This run uses the IHP SG13G2 PDK with a modified .lib file. The gates' delay, capacitance and power values were changed, so the results differ from those of the original IHP SG13G2. The other PDK files (.lef, .gds, wire RC) are unchanged.

[config.mk]
export PLATFORM = ihp-sg13g2
export DESIGN_NAME = rx_udp_filter
export DESIGN_NICKNAME = d
export VERILOG_FILES = /design/src/rtl/rx_udp_filter.sv
export SDC_FILE = /design/constraint.sdc
export NUM_CORES = 1
export LEC_CHECK = 0
export ABC_CLOCK_PERIOD_IN_PS = 2400
export BUFFER_PORTS_ARGS = -buffer_cell sg13g2_buf_2
export CORE_ASPECT_RATIO = 1.2
export CORE_MARGIN = 35
export CORE_UTILIZATION = 45
export CTS_CLUSTER_SIZE = 8
export DETAILED_ROUTE_END_ITERATION = 16
export LIB_FILES = /design/modified/sg13g2_stdcell_typ_1p20V_25C.lib
export PLACE_DENSITY_LB_ADDON = 0.05
export SLEW_MARGIN = 20
export SYNTH_ARGS = -nofsm -noshare
export SYNTH_HDL_FRONTEND = slang
export SYNTH_SLANG_ARGS = --single-unit
[constraint.sdc]
create_clock -name RX_CLK -period 2.4 [get_ports RX_CLK]
set_input_delay 0.12 -clock RX_CLK [delete_from_list [all_inputs] [get_ports RX_CLK]]
set_output_delay 0.12 -clock RX_CLK [all_outputs]
set_load 0.01 [all_outputs]
[src/rtl/rx_udp_filter.sv]
// rx_udp_filter: UDP header parser and destination-port filter on the IPv4 receive byte stream.
// Optional build macro RX_UDP_CSUM_EN adds UDP checksum verification (error code 11 on failure).
module rx_udp_filter #(
  parameter int unsigned OCT     = 8,
  parameter int unsigned N_PORTS = 4,
  parameter int unsigned IDX_W   = 2
) (
  input  logic                     RX_CLK,
  input  logic                     rst_n,
  input  logic                     func_en,
  input  logic [N_PORTS*OCT*2-1:0] port_tbl,
  input  logic [N_PORTS-1:0]       port_en,
  input  logic                     rx_ipv4_data_v,
  input  logic [OCT-1:0]           rx_ipv4_data,
  input  logic [15:0]              rx_pseudo_sum,
  output logic                     rx_udp_data_v,
  output logic [OCT-1:0]           rx_udp_data,
  output logic                     rx_udp_last,
  output logic [OCT*2-1:0]         rx_src_port,
  output logic [OCT*2-1:0]         rx_dst_port,
  output logic [OCT*2-1:0]         rx_data_len,
  output logic [IDX_W-1:0]         rx_port_idx,
  output logic                     rx_udp_irq,
  output logic                     rx_udp_err,
  output logic [1:0]               rx_err_code,
  output logic [15:0]              rx_drop_cnt
);

  localparam int unsigned FW = OCT * 2;
  localparam int unsigned CW = 16;
  localparam logic [1:0]    ST_GOOD   = 2'b00;
  localparam logic [1:0]    ERR_LEN   = 2'b01;
  localparam logic [1:0]    ERR_TRUNC = 2'b10;
  localparam logic [1:0]    ERR_CSUM  = 2'b11;
  localparam logic [FW-1:0] HDR_LEN   = FW'(8);

  typedef enum logic [2:0] {
    IDLE    = 3'd0,
    HDR     = 3'd1,
    PAYLOAD = 3'd2,
    DRAIN   = 3'd3,
    STAT    = 3'd4
  } state_e;

  state_e           state_q, state_d;
  logic [2:0]       hcnt_q, hcnt_d;
  logic [OCT-1:0]   hi_q, hi_d;
  logic             hit_q, hit_d;
  logic [1:0]       pend_q, pend_d;
  logic             report_q, report_d;
  logic [FW-1:0]    pcnt_q, pcnt_d;
  logic [FW-1:0]    src_q, src_d;
  logic [FW-1:0]    dst_q, dst_d;
  logic [FW-1:0]    len_q, len_d;
  logic [IDX_W-1:0] idx_q, idx_d;
  logic             dv_q, dv_d;
  logic [OCT-1:0]   data_q, data_d;
  logic             last_q, last_d;
  logic             irq_q, irq_d;
  logic             err_q, err_d;
  logic [1:0]       code_q, code_d;
  logic [15:0]      drop_q, drop_d;

  logic             start;
  logic [FW-1:0]    field_now;
  logic             hit_now;
  logic [IDX_W-1:0] idx_now;
  logic [1:0]       fin_code;
  logic             fire;
  logic [1:0]       fire_code;

  // A datagram may begin in IDLE or directly in the status cycle of the previous one.
  assign start     = func_en && rx_ipv4_data_v && (state_q == IDLE || state_q == STAT);
  assign field_now = {hi_q, rx_ipv4_data};

  // Port match on the completing dst field; the first enabled hit from index 0 wins.
  always_comb begin
    hit_now = 1'b0;
    idx_now = '0;
    for (int i = 0; i < int'(N_PORTS); i++) begin
      if (!hit_now && port_en[i] && (port_tbl[i*int'(FW) +: FW] == field_now)) begin
        hit_now = 1'b1;
        idx_now = IDX_W'(i);
      end
    end
  end

`ifdef RX_UDP_CSUM_EN
  logic [CW-1:0] sum_q, sum_d;
  logic [CW-1:0] ck_q, ck_d;
  logic [CW-1:0] byte_word;
  logic [CW-1:0] sum_next;
  logic [CW-1:0] ck_now;
  logic          byte_odd;

  function automatic logic [CW-1:0] csum_add(input logic [CW-1:0] a, input logic [CW-1:0] b);
    logic [CW:0] s;
    s = {1'b0, a} + {1'b0, b};
    return s[CW-1:0] + CW'(s[CW]);
  endfunction

  // Even datagram offsets are the high half of a 16-bit word, odd offsets the low half.
  always_comb begin
    sum_d     = sum_q;
    ck_d      = ck_q;
    byte_odd  = (state_q == PAYLOAD) ? pcnt_q[0] : hcnt_q[0];
    byte_word = byte_odd ? CW'(rx_ipv4_data) : CW'({rx_ipv4_data, OCT'(0)});
    sum_next  = csum_add(sum_q, byte_word);
    ck_now    = (state_q == HDR) ? CW'(field_now) : ck_q;
    fin_code  = ((sum_next == 16'hFFFF) || (ck_now == '0)) ? ST_GOOD : ERR_CSUM;
    if (start) begin
      sum_d = csum_add(rx_pseudo_sum, CW'({rx_ipv4_data, OCT'(0)}));
    end else if (func_en && rx_ipv4_data_v && (state_q == HDR || state_q == PAYLOAD)) begin
      sum_d = sum_next;
    end
    if (func_en && rx_ipv4_data_v && state_q == HDR && hcnt_q == 3'd7) begin
      ck_d = CW'(field_now);
    end
  end

  always_ff @(posedge RX_CLK or negedge rst_n) begin
    if (!rst_n) begin
      sum_q <= '0;
      ck_q  <= '0;
    end else begin
      sum_q <= sum_d;
      ck_q  <= ck_d;
    end
  end
`else
  logic unused_pseudo;
  assign unused_pseudo = ^rx_pseudo_sum;
  assign fin_code      = ST_GOOD;
`endif

  // Next-state and registered-output logic; status pulses are raised on entry to STAT.
  always_comb begin
    state_d   = state_q;
    hcnt_d    = hcnt_q;
    hi_d      = hi_q;
    hit_d     = hit_q;
    pend_d    = pend_q;
    report_d  = report_q;
    pcnt_d    = pcnt_q;
    src_d     = src_q;
    dst_d     = dst_q;
    len_d     = len_q;
    idx_d     = idx_q;
    data_d    = data_q;
    code_d    = code_q;
    drop_d    = drop_q;
    dv_d      = 1'b0;
    last_d    = 1'b0;
    irq_d     = 1'b0;
    err_d     = 1'b0;
    fire      = 1'b0;
    fire_code = ST_GOOD;

    if (!func_en) begin
      state_d = IDLE;
    end else begin
      case (state_q)
        IDLE, STAT: begin
          state_d = IDLE;
          if (start) begin
            state_d = HDR;
            hcnt_d  = 3'd1;
            hi_d    = rx_ipv4_data;
            hit_d   = 1'b0;
          end
        end

        HDR: begin
          if (!rx_ipv4_data_v) begin
            // Truncated header: only report once the destination port is known.
            if (hcnt_q >= 3'd4) begin
              state_d   = STAT;
              fire      = hit_q;
              fire_code = ERR_TRUNC;
            end else begin
              state_d = IDLE;
            end
          end else begin
            hcnt_d = hcnt_q + 3'd1;
            if (!hcnt_q[0]) begin
              hi_d = rx_ipv4_data;
            end else begin
              case (hcnt_q[2:1])
                2'd0: src_d = field_now;
                2'd1: begin
                  dst_d = field_now;
                  hit_d = hit_now;
                  if (hit_now) idx_d = idx_now;
                end
                2'd2: len_d = field_now;
                default: begin
                  if (len_q < HDR_LEN) begin
                    state_d  = DRAIN;
                    pend_d   = ERR_LEN;
                    report_d = hit_q;
                  end else if (!hit_q) begin
                    state_d  = DRAIN;
                    report_d = 1'b0;
                    if (drop_q != 16'hFFFF) drop_d = drop_q + 16'd1;
                  end else if (len_q == HDR_LEN) begin
                    state_d   = STAT;
                    fire      = 1'b1;
                    fire_code = fin_code;
                  end else begin
                    state_d = PAYLOAD;
                    pcnt_d  = HDR_LEN;
                  end
                end
              endcase
            end
          end
        end

        PAYLOAD: begin
          if (!rx_ipv4_data_v) begin
            state_d   = STAT;
            fire      = 1'b1;
            fire_code = ERR_TRUNC;
          end else begin
            dv_d   = 1'b1;
            data_d = rx_ipv4_data;
            pcnt_d = pcnt_q + FW'(1);
            if (pcnt_q == len_q - FW'(1)) begin
              last_d   = 1'b1;
              state_d  = DRAIN;
              pend_d   = fin_code;
              report_d = 1'b1;
            end
          end
        end

        DRAIN: begin
          if (!rx_ipv4_data_v) begin
            state_d   = STAT;
            fire      = report_q;
            fire_code = pend_q;
          end
        end

        default: state_d = IDLE;
      endcase

      if (fire) begin
        if (fire_code == ST_GOOD) begin
          irq_d = 1'b1;
        end else begin
          err_d  = 1'b1;
          code_d = fire_code;
        end
      end
    end
  end

  always_ff @(posedge RX_CLK or negedge rst_n) begin
    if (!rst_n) begin
      state_q  <= IDLE;
      hcnt_q   <= '0;
      hi_q     <= '0;
      hit_q    <= 1'b0;
      pend_q   <= '0;
      report_q <= 1'b0;
      pcnt_q   <= '0;
      src_q    <= '0;
      dst_q    <= '0;
      len_q    <= '0;
      idx_q    <= '0;
      dv_q     <= 1'b0;
      data_q   <= '0;
      last_q   <= 1'b0;
      irq_q    <= 1'b0;
      err_q    <= 1'b0;
      code_q   <= '0;
      drop_q   <= '0;
    end else begin
      state_q  <= state_d;
      hcnt_q   <= hcnt_d;
      hi_q     <= hi_d;
      hit_q    <= hit_d;
      pend_q   <= pend_d;
      report_q <= report_d;
      pcnt_q   <= pcnt_d;
      src_q    <= src_d;
      dst_q    <= dst_d;
      len_q    <= len_d;
      idx_q    <= idx_d;
      dv_q     <= dv_d;
      data_q   <= data_d;
      last_q   <= last_d;
      irq_q    <= irq_d;
      err_q    <= err_d;
      code_q   <= code_d;
      drop_q   <= drop_d;
    end
  end

  assign rx_udp_data_v = dv_q;
  assign rx_udp_data   = data_q;
  assign rx_udp_last   = last_q;
  assign rx_src_port   = src_q;
  assign rx_dst_port   = dst_q;
  assign rx_data_len   = len_q;
  assign rx_port_idx   = idx_q;
  assign rx_udp_irq    = irq_q;
  assign rx_udp_err    = err_q;
  assign rx_err_code   = code_q;
  assign rx_drop_cnt   = drop_q;

endmodule

[ihp-sg13g2_excerpts/config.mk]
# From ihp-sg13g2/config.mk (excerpt)
# A value set with ?= is a default, which the design's own settings replace.
export DONT_USE_CELLS += \
sg13g2_lgcp_1 \
sg13g2_sighold \
sg13g2_slgcp_1 \
sg13g2_dfrbp_2
export IO_PLACER_V ?= Metal2
export IO_PLACER_H ?= Metal3
export MIN_ROUTING_LAYER    ?= Metal2
export MAX_ROUTING_LAYER    ?= Metal5
[ihp-sg13g2_excerpts/tech.lef]
# From ihp-sg13g2/lef/sg13g2_tech.lef (excerpt)
LAYER Metal2
  TYPE ROUTING ;
  DIRECTION VERTICAL ;
  PITCH 0.48 ;
  WIDTH 0.20 ;
END Metal2
LAYER Metal3
  TYPE ROUTING ;
  DIRECTION HORIZONTAL ;
  PITCH 0.42 ;
  WIDTH 0.20 ;
END Metal3
LAYER Metal4
  TYPE ROUTING ;
  DIRECTION VERTICAL ;
  PITCH 0.48 ;
  WIDTH 0.20 ;
END Metal4
LAYER Metal5
  TYPE ROUTING ;
  DIRECTION HORIZONTAL ;
  PITCH 0.42 ;
  WIDTH 0.20 ;
END Metal5
# From ihp-sg13g2/lef/sg13g2_stdcell.lef (excerpt)
SITE CoreSite
  CLASS CORE ;
  SIZE 0.48 BY 3.78 ;
END CoreSite
[ihp-sg13g2_excerpts/setRC.tcl]
# From ihp-sg13g2/setRC.tcl (excerpt)
# Resistance in kohm and capacitance in pF, per um of wire. Final timing uses extracted values instead.
set_layer_rc -layer Metal2 -resistance 2.53519E-03 -capacitance 1.69121E-04
set_layer_rc -layer Metal3 -resistance 1.54329E-03 -capacitance 1.82832E-04
set_layer_rc -layer Metal4 -resistance 6.31424E-04 -capacitance 1.66454E-04
set_layer_rc -layer Metal5 -resistance 6.84051E-04 -capacitance 8.57431E-05
set_wire_rc -signal -resistance 2.07259E-03 -capacitance 1.73072E-04
set_wire_rc -clock -resistance 2.48603E-03 -capacitance 1.44812E-04
[ihp-sg13g2_excerpts/modified/cells.lib]
/* modified .lib (not the original values) */
/* An excerpt, not the whole library; the values are the modified ones that the flow read. Cells:
   for some kinds of gate, the type with the most total area after synthesis of the first run. Some
   cells of the worst setup path after layout of the first run are included. Some of that path's
   arcs have their delay table, with only the index points near the path's slews and loads. Of an
   arc's conditions, only those that set its delay on the path are kept. Further tables are
   examples, with their first few index points only. Other cells, attributes and tables are omitted.
   */
/* /design/modified/sg13g2_stdcell_typ_1p20V_25C.lib (modified) */
library (sg13g2_stdcell_typ_1p20V_25C) {
  delay_model : table_lookup;
  capacitive_load_unit (1,pf);
  leakage_power_unit : "1pW";
  time_unit : "1ns";
  voltage_unit : "1V";
  nom_voltage : 1.2;
  power_lut_template (POWER_7x7ds1) {
    variable_1 : input_transition_time;
    variable_2 : total_output_net_capacitance;
  }
  lu_table_template (TIMING_DELAY_7x7ds1) {
    variable_1 : input_net_transition;
    variable_2 : total_output_net_capacitance;
  }
  power_lut_template (passive_POWER_7x1ds1) {
    variable_1 : input_transition_time;
  }
  cell (sg13g2_a21oi_1) {
    area : 9.072;
    cell_leakage_power : 123.635;
    pin (Y) {
      direction : "output";
      function : "!((A1*A2)+B1)";
    }
    pin (A1) {
      direction : "input";
      capacitance : 0.00370712;
    }
    pin (A2) {
      direction : "input";
      capacitance : 0.00375087;
    }
    pin (B1) {
      direction : "input";
      capacitance : 0.0035403;
    }
  }
  cell (sg13g2_a21oi_2) {
    area : 14.5152;
    pin (Y) {
      direction : "output";
      function : "!((A1*A2)+B1)";
      timing () {
        related_pin : "A1";
        timing_sense : negative_unate;
        timing_type : combinational;
        cell_fall (TIMING_DELAY_7x7ds1) {
          index_1 ("0.0186, 0.0966");
          index_2 ("0.001, 0.0468");
          values ( \
            "0.0429525, 0.159019", \
            "0.0758314, 0.209035" \
          );
        }
      }
    }
    pin (A1) {
      direction : "input";
      capacitance : 0.00715004;
    }
    pin (A2) {
      direction : "input";
      capacitance : 0.00747874;
    }
    pin (B1) {
      direction : "input";
      capacitance : 0.00693734;
    }
  }
  cell (sg13g2_and2_2) {
    area : 10.8864;
    pin (X) {
      direction : "output";
      function : "(A*B)";
      timing () {
        related_pin : "B";
        timing_sense : positive_unate;
        timing_type : combinational;
        cell_rise (TIMING_DELAY_7x7ds1) {
          index_1 ("0.0186, 0.0966, 0.174");
          index_2 ("0.001, 0.0468, 0.078");
          values ( \
            "0.126981, 0.2414, 0.306122", \
            "0.176379, 0.291836, 0.356637", \
            "0.212574, 0.33061, 0.395484" \
          );
        }
      }
    }
    pin (A) {
      direction : "input";
      capacitance : 0.0027925;
    }
    pin (B) {
      direction : "input";
      capacitance : 0.00280854;
    }
  }
  cell (sg13g2_and4_1) {
    area : 14.5152;
    cell_leakage_power : 173.176;
    pin (X) {
      direction : "output";
      function : "(A*B*C*D)";
    }
    pin (A) {
      direction : "input";
      capacitance : 0.00260675;
    }
    pin (B) {
      direction : "input";
      capacitance : 0.00274537;
    }
    pin (C) {
      direction : "input";
      capacitance : 0.00274031;
    }
    pin (D) {
      direction : "input";
      capacitance : 0.00274907;
    }
  }
  cell (sg13g2_buf_1) {
    area : 7.2576;
    cell_leakage_power : 97.079;
    pin (X) {
      direction : "output";
      function : "A";
      timing () {
        related_pin : "A";
        timing_sense : positive_unate;
        timing_type : combinational;
        cell_fall (TIMING_DELAY_7x7ds1) {
          index_1 ("0.0966, 0.174, 0.3294");
          index_2 ("0.0234, 0.039");
          values ( \
            "0.140715, 0.175314", \
            "0.161829, 0.196537", \
            "0.192643, 0.227256" \
          );
        }
      }
    }
    pin (A) {
      direction : "input";
      capacitance : 0.00330455;
    }
  }
  cell (sg13g2_dfrbpq_1) {
    area : 48.9888;
    cell_leakage_power : 439.044;
    pin (Q) {
      direction : "output";
      function : "IQ";
      timing () {
        related_pin : "CLK";
        timing_sense : non_unate;
        timing_type : rising_edge;
        cell_rise (TIMING_DELAY_7x7ds1) {
          index_1 ("0.0186, 0.0966");
          index_2 ("0.0234, 0.039");
          values ( \
            "0.252574, 0.301954", \
            "0.29606, 0.345573" \
          );
        }
      }
    }
    pin (CLK) {
      direction : "input";
      capacitance : 0.00324053;
      internal_power () {
        rise_power (passive_POWER_7x1ds1) {
          index_1 ("0.0186, 0.0966");
          values ( \
            "0.0102735, 0.00991427" \
          );
        }
      }
    }
    pin (D) {
      direction : "input";
      capacitance : 0.00166096;
    }
    pin (RESET_B) {
      direction : "input";
      capacitance : 0.00595139;
    }
    ff (IQ,IQN) {
      clear : "RESET_B'";
      clocked_on : "CLK";
      next_state : "D";
    }
  }
  cell (sg13g2_inv_1) {
    area : 5.4432;
    cell_leakage_power : 39.692;
    pin (Y) {
      direction : "output";
      function : "!(A)";
      timing () {
        related_pin : "A";
        timing_sense : negative_unate;
        timing_type : combinational;
        cell_rise (TIMING_DELAY_7x7ds1) {
          index_1 ("0.0186, 0.0966, 0.174");
          index_2 ("0.001, 0.0234, 0.039");
          values ( \
            "0.0176856, 0.0730113, 0.110198", \
            "0.0342567, 0.109546, 0.148214", \
            "0.042535, 0.138486, 0.181664" \
          );
        }
      }
    }
    pin (A) {
      direction : "input";
      capacitance : 0.00381371;
    }
  }
  cell (sg13g2_mux2_1) {
    area : 18.144;
    cell_leakage_power : 169.974;
    pin (X) {
      direction : "output";
      function : "(!S*A0)+(S*A1)";
      timing () {
        related_pin : "A0";
        timing_sense : positive_unate;
        timing_type : combinational;
        cell_rise (TIMING_DELAY_7x7ds1) {
          index_1 ("0.0186, 0.0966, 0.174");
          index_2 ("0.001, 0.0234");
          values ( \
            "0.111978, 0.212073", \
            "0.162314, 0.262881", \
            "0.196567, 0.2984" \
          );
        }
      }
      internal_power () {
        related_pin : "S";
        rise_power (POWER_7x7ds1) {
          index_1 ("0.0186, 0.0966");
          index_2 ("0.001, 0.0234, 0.039");
          values ( \
            "0.00971214, 0.0101194, 0.0101488", \
            "0.00961441, 0.010001, 0.0100635" \
          );
        }
      }
    }
    pin (A0) {
      direction : "input";
      capacitance : 0.00319763;
    }
    pin (A1) {
      direction : "input";
      capacitance : 0.0033173;
    }
    pin (S) {
      direction : "input";
      capacitance : 0.00580786;
    }
  }
  cell (sg13g2_nand2_1) {
    area : 7.2576;
    cell_leakage_power : 51.1847;
    pin (Y) {
      direction : "output";
      function : "!(A*B)";
    }
    pin (A) {
      direction : "input";
      capacitance : 0.00291479;
    }
    pin (B) {
      direction : "input";
      capacitance : 0.0030079;
    }
  }
  cell (sg13g2_nand4_1) {
    area : 10.8864;
    pin (Y) {
      direction : "output";
      function : "!(A*B*C*D)";
      timing () {
        related_pin : "D";
        timing_sense : negative_unate;
        timing_type : combinational;
        cell_rise (TIMING_DELAY_7x7ds1) {
          index_1 ("0.0966, 0.174, 0.3294");
          index_2 ("0.001, 0.0234, 0.039");
          values ( \
            "0.0756879, 0.161232, 0.211188", \
            "0.0980628, 0.202055, 0.256372", \
            "0.128429, 0.267108, 0.333515" \
          );
        }
      }
    }
    pin (A) {
      direction : "input";
      capacitance : 0.00289974;
    }
    pin (B) {
      direction : "input";
      capacitance : 0.00304044;
    }
    pin (C) {
      direction : "input";
      capacitance : 0.00305936;
    }
    pin (D) {
      direction : "input";
      capacitance : 0.00302933;
    }
  }
  cell (sg13g2_nor4_1) {
    area : 10.8864;
    cell_leakage_power : 82.8023;
    pin (Y) {
      direction : "output";
      function : "!(A+B+C+D)";
      timing () {
        related_pin : "A";
        timing_sense : negative_unate;
        timing_type : combinational;
        cell_rise (TIMING_DELAY_7x7ds1) {
          index_1 ("0.0186, 0.0966, 0.174");
          index_2 ("0.001, 0.0234, 0.039");
          values ( \
            "0.0961721, 0.31756, 0.469755", \
            "0.117164, 0.339199, 0.491779", \
            "0.13115, 0.355225, 0.508108" \
          );
        }
      }
    }
    pin (A) {
      direction : "input";
      capacitance : 0.00361397;
    }
    pin (B) {
      direction : "input";
      capacitance : 0.00363363;
    }
    pin (C) {
      direction : "input";
      capacitance : 0.00359652;
    }
    pin (D) {
      direction : "input";
      capacitance : 0.00342743;
    }
  }
  cell (sg13g2_o21ai_1) {
    area : 9.072;
    cell_leakage_power : 145.636;
    pin (Y) {
      direction : "output";
      function : "!((A1+A2)*B1)";
      timing () {
        related_pin : "A1";
        timing_sense : negative_unate;
        timing_type : combinational;
        cell_rise (TIMING_DELAY_7x7ds1) {
          index_1 ("0.0186, 0.0966, 0.174");
          index_2 ("0.001, 0.0234");
          values ( \
            "0.090236, 0.301896", \
            "0.12872, 0.345643", \
            "0.153743, 0.383083" \
          );
        }
      }
    }
    pin (A1) {
      direction : "input";
      capacitance : 0.00505732;
    }
    pin (A2) {
      direction : "input";
      capacitance : 0.0050109;
    }
    pin (B1) {
      direction : "input";
      capacitance : 0.00481445;
    }
  }
  cell (sg13g2_or2_1) {
    area : 9.072;
    cell_leakage_power : 75.8307;
    pin (X) {
      direction : "output";
      function : "(A+B)";
      timing () {
        related_pin : "A";
        timing_sense : positive_unate;
        timing_type : combinational;
        cell_rise (TIMING_DELAY_7x7ds1) {
          index_1 ("0.0186, 0.0966");
          index_2 ("0.001, 0.0234");
          values ( \
            "0.057494, 0.124788", \
            "0.095401, 0.163229" \
          );
        }
      }
    }
    pin (A) {
      direction : "input";
      capacitance : 0.00306125;
    }
    pin (B) {
      direction : "input";
      capacitance : 0.00284843;
    }
  }
  cell (sg13g2_xnor2_1) {
    area : 14.5152;
    cell_leakage_power : 124.651;
    pin (Y) {
      direction : "output";
      function : "!(A^B)";
      timing () {
        related_pin : "B";
        timing_sense : positive_unate;
        timing_type : combinational;
        when : "A";
        cell_rise (TIMING_DELAY_7x7ds1) {
          index_1 ("0.0186, 0.0966");
          index_2 ("0.001, 0.0234");
          values ( \
            "0.0646683, 0.128151", \
            "0.0953144, 0.160229" \
          );
        }
      }
      internal_power () {
        related_pin : "B";
        rise_power (POWER_7x7ds1) {
          index_1 ("0.0186, 0.0966");
          index_2 ("0.001, 0.0234");
          values ( \
            "0.00509098, 0.00506982", \
            "0.00487518, 0.00497608" \
          );
        }
      }
    }
    pin (A) {
      direction : "input";
      capacitance : 0.00736454;
    }
    pin (B) {
      direction : "input";
      capacitance : 0.00666569;
    }
  }
}
Results with the modified .lib:
==> The excerpt's cells in the synthesized netlist of the first run <==
{ "synth_cell_usage": {"columns": ["lib_cell", "n", "area_um2"], "rows": [
  ["dfrbpq_1", 113, 5535.7],
  ["mux2_1", 69, 1251.9],
  ["xnor2_1", 73, 1059.6],
  ["o21ai_1", 48, 435.5],
  ["nand2_1", 44, 319.3],
  ["nand4_1", 24, 261.3],
  ["buf_1", 32, 232.2],
  ["a21oi_1", 21, 190.5],
  ["nor4_1", 16, 174.2],
  ["and4_1", 8, 116.1],
  ["inv_1", 13, 70.8],
  ["or2_1", 5, 45.4],
  ["a21oi_2", 2, 29.0],
  ["and2_2", 1, 10.9],
  ["types not in the excerpt (17)", 133, 1431.4],
  ["total", 602, 11163.8]
]} }

==> Worst setup path after layout of the first run, arc by arc <==
Loads are pin plus wire capacitance. Wire resistance can move a delay away from a plain table lookup.
{ "layout_path_start": {"path_type": "register -> register", "launch_clock_arrival_ns": 0.4197} }
{ "layout_arcs": {"columns": ["lib_cell", "arc", "edge_in_out", "input_wire_delay_ns", "input_slew_ns", "fanout", "load_cap_pF", "cell_delay_ns", "t_out_ns"], "rows": [
  ["dfrbpq_1", "CLK to Q", "rise to rise", 0.0000, 0.0242, 6, 0.0308, 0.2791, 0.6988],
  ["and4_2", "B to X", "rise to rise", 0.0002, 0.1488, 4, 0.0163, 0.3499, 1.0488],
  ["and4_1", "D to X", "rise to rise", 0.0002, 0.0982, 5, 0.0192, 0.3460, 1.3951],
  ["and4_1", "C to X", "rise to rise", 0.0003, 0.1490, 2, 0.0086, 0.3044, 1.6997],
  ["and2_2", "B to X", "rise to rise", 0.0001, 0.0868, 2, 0.0109, 0.1952, 1.8949],
  ["a21oi_2", "A1 to Y", "rise to fall", 0.0001, 0.0616, 7, 0.0293, 0.1385, 2.0335],
  ["buf_1", "A to X", "fall to fall", 0.0004, 0.1244, 8, 0.0364, 0.1767, 2.2106],
  ["nand4_1", "D to Y", "fall to rise", 0.0005, 0.1172, 1, 0.0088, 0.1130, 2.3242],
  ["xnor2_1", "B to Y", "rise to rise", 0.0001, 0.0835, 1, 0.0054, 0.1028, 2.4270]
]} }
{ "layout_path_end": {"arrival_ns": 2.4271, "required_ns": 2.6680, "slack_ns": 0.2409} }

Results with the modified .lib:
==> results by group, run 1 <==
Timing
  – Worst Slack Setup Final: 0.2409 ns
  – Peak Freq: 463.2 MHz
  – Final Cycle Share: 0.8996
  – Max-fanout violation count: 1
  – Slew @ Worst Pin: 0.5246 ns
  – Minimum clock period: 2.159 ns
  – Rel. slew slack: 0.7908
  – Unrepaired setup endpoints after global routing: no
  – Hold Slack: 0.02354 ns
  – Final Setup Violations: 0
  – Setup Skew: 0.007357 ns
  – Setup TNS: 0 ns
  – Final Hold Viols: 0
  – Final Max Slew Viols: 0

Clock network
  – Clk root buf: buf_8
  – Clk sinks: 113
  – CTS clk-pin slew, worst paths: 0.03 ns
  – Post CTS Setup Buffer Count: 0
  – Clock Latency Late Sink: approximately 0.42 ns
  – TritonCTS clock tree: built
  – H-tree lvl count: 5
  – Num CTS Buffers: 49
  – Clock buffer depth: 3

Power
  – Seq pwr share: 0.453
  – Sw Pwr: 1571 uW
  – Power Density: 439.9 nW/um^2
  – Combinational fraction of design power: 0.123
  – Clock power frac: 0.424
  – Worst IR Drop VDD: 5648 uV
  – Internal power: 4775 uW
  – Sw frac: 0.2475
  – Leak pwr: 0.5391 uW

Synthesis
  – Top cell type's share of synthesized area: 0.4959
  – Most area-hungry cell type in the Yosys netlist: dfrbpq_1
  – Netlist Area Pre-Place: about 11,000 sq um
  – Synth Flop Type: dfrbpq_1
  – Sequential fraction of the synthesis area: 0.4959
  – Syn Area/Cell: 18.54 sq um
  – Post-synth cell types: 31
  – Synth warn: 1
  – Syn nets: between 600 and 700
  – Area contributors post-synth: dfrbpq_1, mux2_1, xnor2_1, o21ai_1, nand2_1
  – Syn Inst Count: 602
  – Synth Register Bits: roughly 110

Layout
  – Fin area: between 10,000 and 15,000 sq um
  – N_diodes: 0
  – Synth-to-Final Area Change: 29.22%
  – Fill count: 1,218
  – Share of cells above drive strength 1: 0.2633
  – Post-Layout Cell Count: 847
  – Final Net Count: 930

Global routing
  – Global route overflow: 0
  – First-pass GRT wire length: 41,560 microns
  – Largest net degree at the start of global routing: 17
  – Vias in the first global route: 5,488
  – Initial antenna violation count: 0
  – Overall routing resource usage: 0.07223

Setup path
  – Crit path kind: flip-flop to flip-flop
  – WP data required: 2.67 ns
  – Critical path endpoint category: flip-flop
  – Crit-path max FO: 8
  – Worst Setup Start Kind: flip-flop
  – Worst Path Arrival: 2.43 ns

Placement
  – Port bufs: between 150 and 200
  – Dpl cells: 777
  – Final Wtd Congestion: 0.6160
  – Post-place instance area: 12,720 sq um
  – Final HPWL DP: 22,340 microns
  – Place WS: 0.2524 ns

Routing
  – Routed WL: 28,110 microns
  – Metal2 WL: approximately 14,000 microns
  – WL per Instance: 33.18 microns
  – Antenna-violating nets left: 0
  – Vias: 5,187
  – Wire length on Metal4: 528 microns
  – Top layer reached by signal wires: Metal5
  – Vias/cell: about 6.1
  – Metal3 wire length: about 14,000 microns
  – Detailed Routing Iterations Pass 1: 4
  – Iter 0 DRT Violations: 300
  – DRC: 0

Floorplan
  – Initial Util: 0.4677
  – Chip Height: between 200 and 250 microns
  – DIE WIDTH: between 200 and 250 microns
  – Full die area: 51,850 sq um
  – Ports: 176
  – Well tap count: 0
  – Core area: 23,870 sq um
  – Row Count: 44

Job
  – Max-cap viol count: 0

Status
  – Status: finished with violations
  – Violated checks: fanout limit

Min path
  – Worst hold path class: input port to flip-flop
## what timing repair did
action / CTS / global route
gates resized for setup: 0 / 0
endpoints found under the hold margin: 13 / 0
hold buffers: 6 / 0
## stage by stage
stage / util / power [uW]
2_1_floorplan: - / 3279
3_3_place_gp: 0.5327 / 3659
3_5_place_dp: 0.5327 / 3677
4_1_cts: 0.6044 / 6377
5_1_grt: 0.6044 / 6569
6_report: 0.6044 / 6346
## path summary, 6_finish.rpt
path                                             start                           to  slack, ns  cells after the start
min                                    rx_ipv4_data[5]   rx_data_len[5]$_DFFE_PN0P_       0.02                      2
min reg2reg                rx_drop_cnt[10]$_DFFE_PN0P_  rx_drop_cnt[10]$_DFFE_PN0P_       0.34                      1
max reg2reg                 rx_drop_cnt[0]$_DFFE_PN0P_   rx_drop_cnt[3]$_DFFE_PN0P_       0.24                      8
min in group asynchronous                        rst_n   rx_dst_port[1]$_DFFE_PN0P_       0.33                      2
max                         rx_drop_cnt[0]$_DFFE_PN0P_   rx_drop_cnt[3]$_DFFE_PN0P_       0.24                      8
max in group asynchronous                        rst_n  rx_dst_port[14]$_DFFE_PN0P_       1.32                      5
## sequential cells by signal, summed over array words and instances (netlist names), 2 cells and up
signal,cells
pcnt_q,16
rx_data_len,16
rx_drop_cnt,16
rx_dst_port,16
rx_src_port,16
hi_q,8
rx_udp_data,8
hcnt_q,3
state_q,3
rx_err_code,2
rx_port_idx,2
## area by class of cell
class	count	area, sq um	share of cell area
Timing Repair Buffer	221	1960	0.1358
Inverter	13	70.76	0.004905
Clock buffer	64	1613	0.1118
Sequential cell	113	5536	0.3837
Multi-Input combinational cell	436	5247	0.3637
## cell families (layout without fill, tap and decap cells)
family          Yosys count  after routing  share of synthesized area
compound gates           84             84                    0.07263
xor+xnor                 95             95                     0.1235
buf+inv                  53            298                    0.03413
flops                   113            113                     0.4959
mux                      69             69                     0.1121
simple gates            188            188                     0.1617
## layout by cell type, fill, tap and decap left out, drive strengths merged, types with 5 or more instances in the layout
cell,synthesis,routed
inv,13,13
nand4,24,24
nand2b,9,9
mux2,69,69
nor2,21,21
nor2b,12,12
nor4,20,20
nor3,11,11
buf,40,279
a21o,8,8
or2,5,5
a22oi,5,5
o21ai,48,48
dfrbpq,113,113
dlygate4sd3,0,6
xnor2,73,73
and2,12,12
and4,9,9
a21oi,23,23
nand3,11,11
xor2,22,22
nand2,44,44
## critical path, cell delays in order (launching register included)
cell	delay [ns]
dfrbpq_1	0.28
and4_2	0.35
and4_1	0.35
and4_1	0.30
and2_2	0.20
a21oi_2	0.14
buf_1	0.18
nand4_1	0.11
xnor2_1	0.10
## power by group through the flow
stage	clock [uW]	combinational, uW	sequential (uW)
after detailed placement	0	792	2880
after CTS	2710	794	2870
after floorplan	0	446	2830
after global placement	0	779	2880
after global routing	2820	858	2900
final	2690	783	2870
## Yosys cell counts (9+ instances only)
library cell and count:
a21oi_1 21, inv_1 13, xor2_1 22, xnor2_1 73, o21ai_1 48, buf_1 32
nand2_1 44, nor2b_1 12, and2_1 11, nor4_1 16, nor2_1 21, nand2b_1 9
nor3_1 11, dfrbpq_1 113, nand4_1 24, nand3_1 11, mux2_1 69
## per-layer routing
layer | GRT usage | up-vias
Metal1 | - | 2677
Metal4 | 0.001341 | 6
Metal5 | 0 | -
Metal2 | 0.1636 | 2414
Metal3 | 0.1273 | 90
Power figures use the tool's default switching activity.
==> inputs of run 2 (changes only) <==
PLACE_DENSITY_LB_ADDON = 0.12   (was 0.05)
Results with the modified .lib:
==> run 2 against run 1 <==
The run still ends with fanout limit unresolved. Register-to-register slack better by 0.02 ns. Highest routed layer unchanged. Via count up 1.4%. Utilization up 0.084 points. Clock-buffer cell count unchanged. Worst setup slack better by 0.020 ns. Clock power about the same. Maximum frequency up 0.93%. Non-clock buffer count up 3. Power about the same.
==> results by group, run 2 (synthesized netlist as in run 1, its figures left out) <==
Clock network
  – TritonCTS clock tree: built
  – H-tree lvl count: 5
  – Clk root buf: buf_8
  – Num CTS Buffers: 49
  – Clock buffer depth: 3
  – CTS Hold Bufs: 6
  – Post CTS Setup Buffer Count: 0
  – CTS clk-pin slew, worst paths: 0.03 ns
  – Clk sinks: between 100 and 150
  – Clock Latency Late Sink: 0.43 ns
  – Cts repair resizes: 0

Min path
  – Worst hold path class: input port to flip-flop

Setup path
  – Worst Setup Start Kind: flip-flop
  – WP data required: about 2.7 ns
  – Crit-path max FO: 8
  – Worst Path Arrival: around 2.4 ns
  – Crit path kind: flip-flop to flip-flop
  – Critical path endpoint category: flip-flop

Floorplan
  – Initial Util: 0.4677
  – Well tap count: 0
  – Core area: approximately 24,000 sq um
  – Chip Height: about 240 microns
  – Ports: 176
  – Full die area: 51,850 sq um
  – Row Count: 44
  – DIE WIDTH: ~210 microns

Layout
  – Area of the multi-input gates: 5247 sq um
  – Commonest non-fill, non-tap cells in the layout: buf_2, dfrbpq_1, xnor2_1, buf_1, mux2_1
  – Sequential Area: 5536 sq um
  – Fill count: 1,225
  – Final core utilization: 0.6052
  – Share of cells above drive strength 1: 0.2576
  – Synth-to-Final Area Change: 29.40%
  – N_diodes: 0
  – Final Net Count: 933
  – Most common cell after layout, fill and taps aside: buf_2

Status
  – Violated checks: fanout limit
  – Status: finished with violations

Routing
  – Iter 0 DRT Violations: around 280
  – Vias: 5,258
  – Vias/cell: between 6 and 7
  – Antenna-violating nets left: 0
  – WL per Instance: 33.55 microns
  – Detailed Routing Iterations Pass 1: 4
  – Routed WL: approximately 29,000 microns
  – DRC: 0

Timing
  – Setup Skew: 0.01506 ns
  – Unrepaired setup endpoints after global routing: no
  – Final Hold Viols: 0
  – Setup TNS: 0 ns
  – Worst Slack Setup Final: between 0.2 and 0.3 ns
  – Minimum clock period: around 2.1 ns
  – Final Setup Violations: 0
  – Max-fanout violation count: 1
  – Peak Freq: 467.5 MHz
  – Rel. slew slack: 0.7794
  – Final Max Slew Viols: 0
  – Slew @ Worst Pin: 0.5531 ns
  – Hold Slack: about 0.026 ns
  – Final Cycle Share: 0.8914

Global routing
  – First-pass GRT wire length: 41,360 microns
  – Largest net degree at the start of global routing: 17
  – Vias in the first global route: 5,450
  – Initial antenna violation count: 0
  – Global route overflow: 0
  – Overall routing resource usage: 0.07211

Power
  – Power Density: 439.2 nW/um^2
  – Worst IR Drop VDD: approximately 7500 uV
  – Leak pwr: between 0.5 and 0.6 uW

Job
  – Max-cap viol count: 0

Placement
  – Port bufs: about 160
  – Place WS: 0.2669 ns
  – Final HPWL DP: about 23,000 microns
  – Final Wtd Congestion: 0.5983
==> run 2: changes by cell type in the layout (fill, tap and decap cells not counted) <==
cell	before	now
buf_1	64	71
buf_2	166	161
buf_4	0	1
==> run 2: worst max-delay path, stage by stage (launching register included) <==
cell and delay [ns]:
dfrbpq_1 0.28, and4_2 0.35, and4_1 0.34, and4_1 0.30, and2_2 0.19, a21oi_2 0.14, buf_1 0.18, nand4_1 0.11
xnor2_1 0.10
==> run 2: path summary, 6_finish.rpt <==
check	to	slack (ns)	start	cells past startpoint
setup / recovery	rx_drop_cnt[3]$_DFFE_PN0P_	0.26	rx_drop_cnt[0]$_DFFE_PN0P_	8
hold / removal	rx_src_port[7]$_DFFE_PN0P_	0.03	rx_ipv4_data[7]	2
setup reg to reg	rx_drop_cnt[3]$_DFFE_PN0P_	0.26	rx_drop_cnt[0]$_DFFE_PN0P_	8
hold reg to reg	rx_drop_cnt[13]$_DFFE_PN0P_	0.34	rx_drop_cnt[13]$_DFFE_PN0P_	1
max in group asynchronous	rx_data_len[7]$_DFFE_PN0P_	1.29	rst_n	5
min in group asynchronous	rx_dst_port[3]$_DFFE_PN0P_	0.33	rst_n	2
==> run 2: metrics by stage <==
step                power, uW  instance area [sq um]  instances
global route             6579                  14450        850
detailed placement       3678                  12740        780
finish                   6345                  14450        850
floorplan                3279                  11160        602
CTS                      6376                  14450        850
global placement         3654                  12740        780
==> run 2: per-layer routing <==
| layer | up-vias | GRT usage | wire length (microns) |
|---|---|---|---|
| Metal1 | 2672 | - | - |
| Metal2 | 2469 | 0.1698 | 14110 |
| Metal3 | 115 | 0.1230 | 13460 |
| Metal4 | 2 | 0 | 916 |
| Metal5 | - | 0 | 34 |
==> run 2: report_power, final <==
group / total, uW / internal (uW) / switching (uW)
Sequential: 2870 / 2690 / 177
Combinational: 789 / 356 / 433
Clock: 2690 / 1730 / 959
==> run 2: final cells by class <==
cell class / instances / area share
Clock buffer: 64 / 0.1117
Inverter: 13 / 0.004898
Multi-Input combinational cell: 436 / 0.3632
Sequential cell: 113 / 0.3832
Timing Repair Buffer: 224 / 0.1370
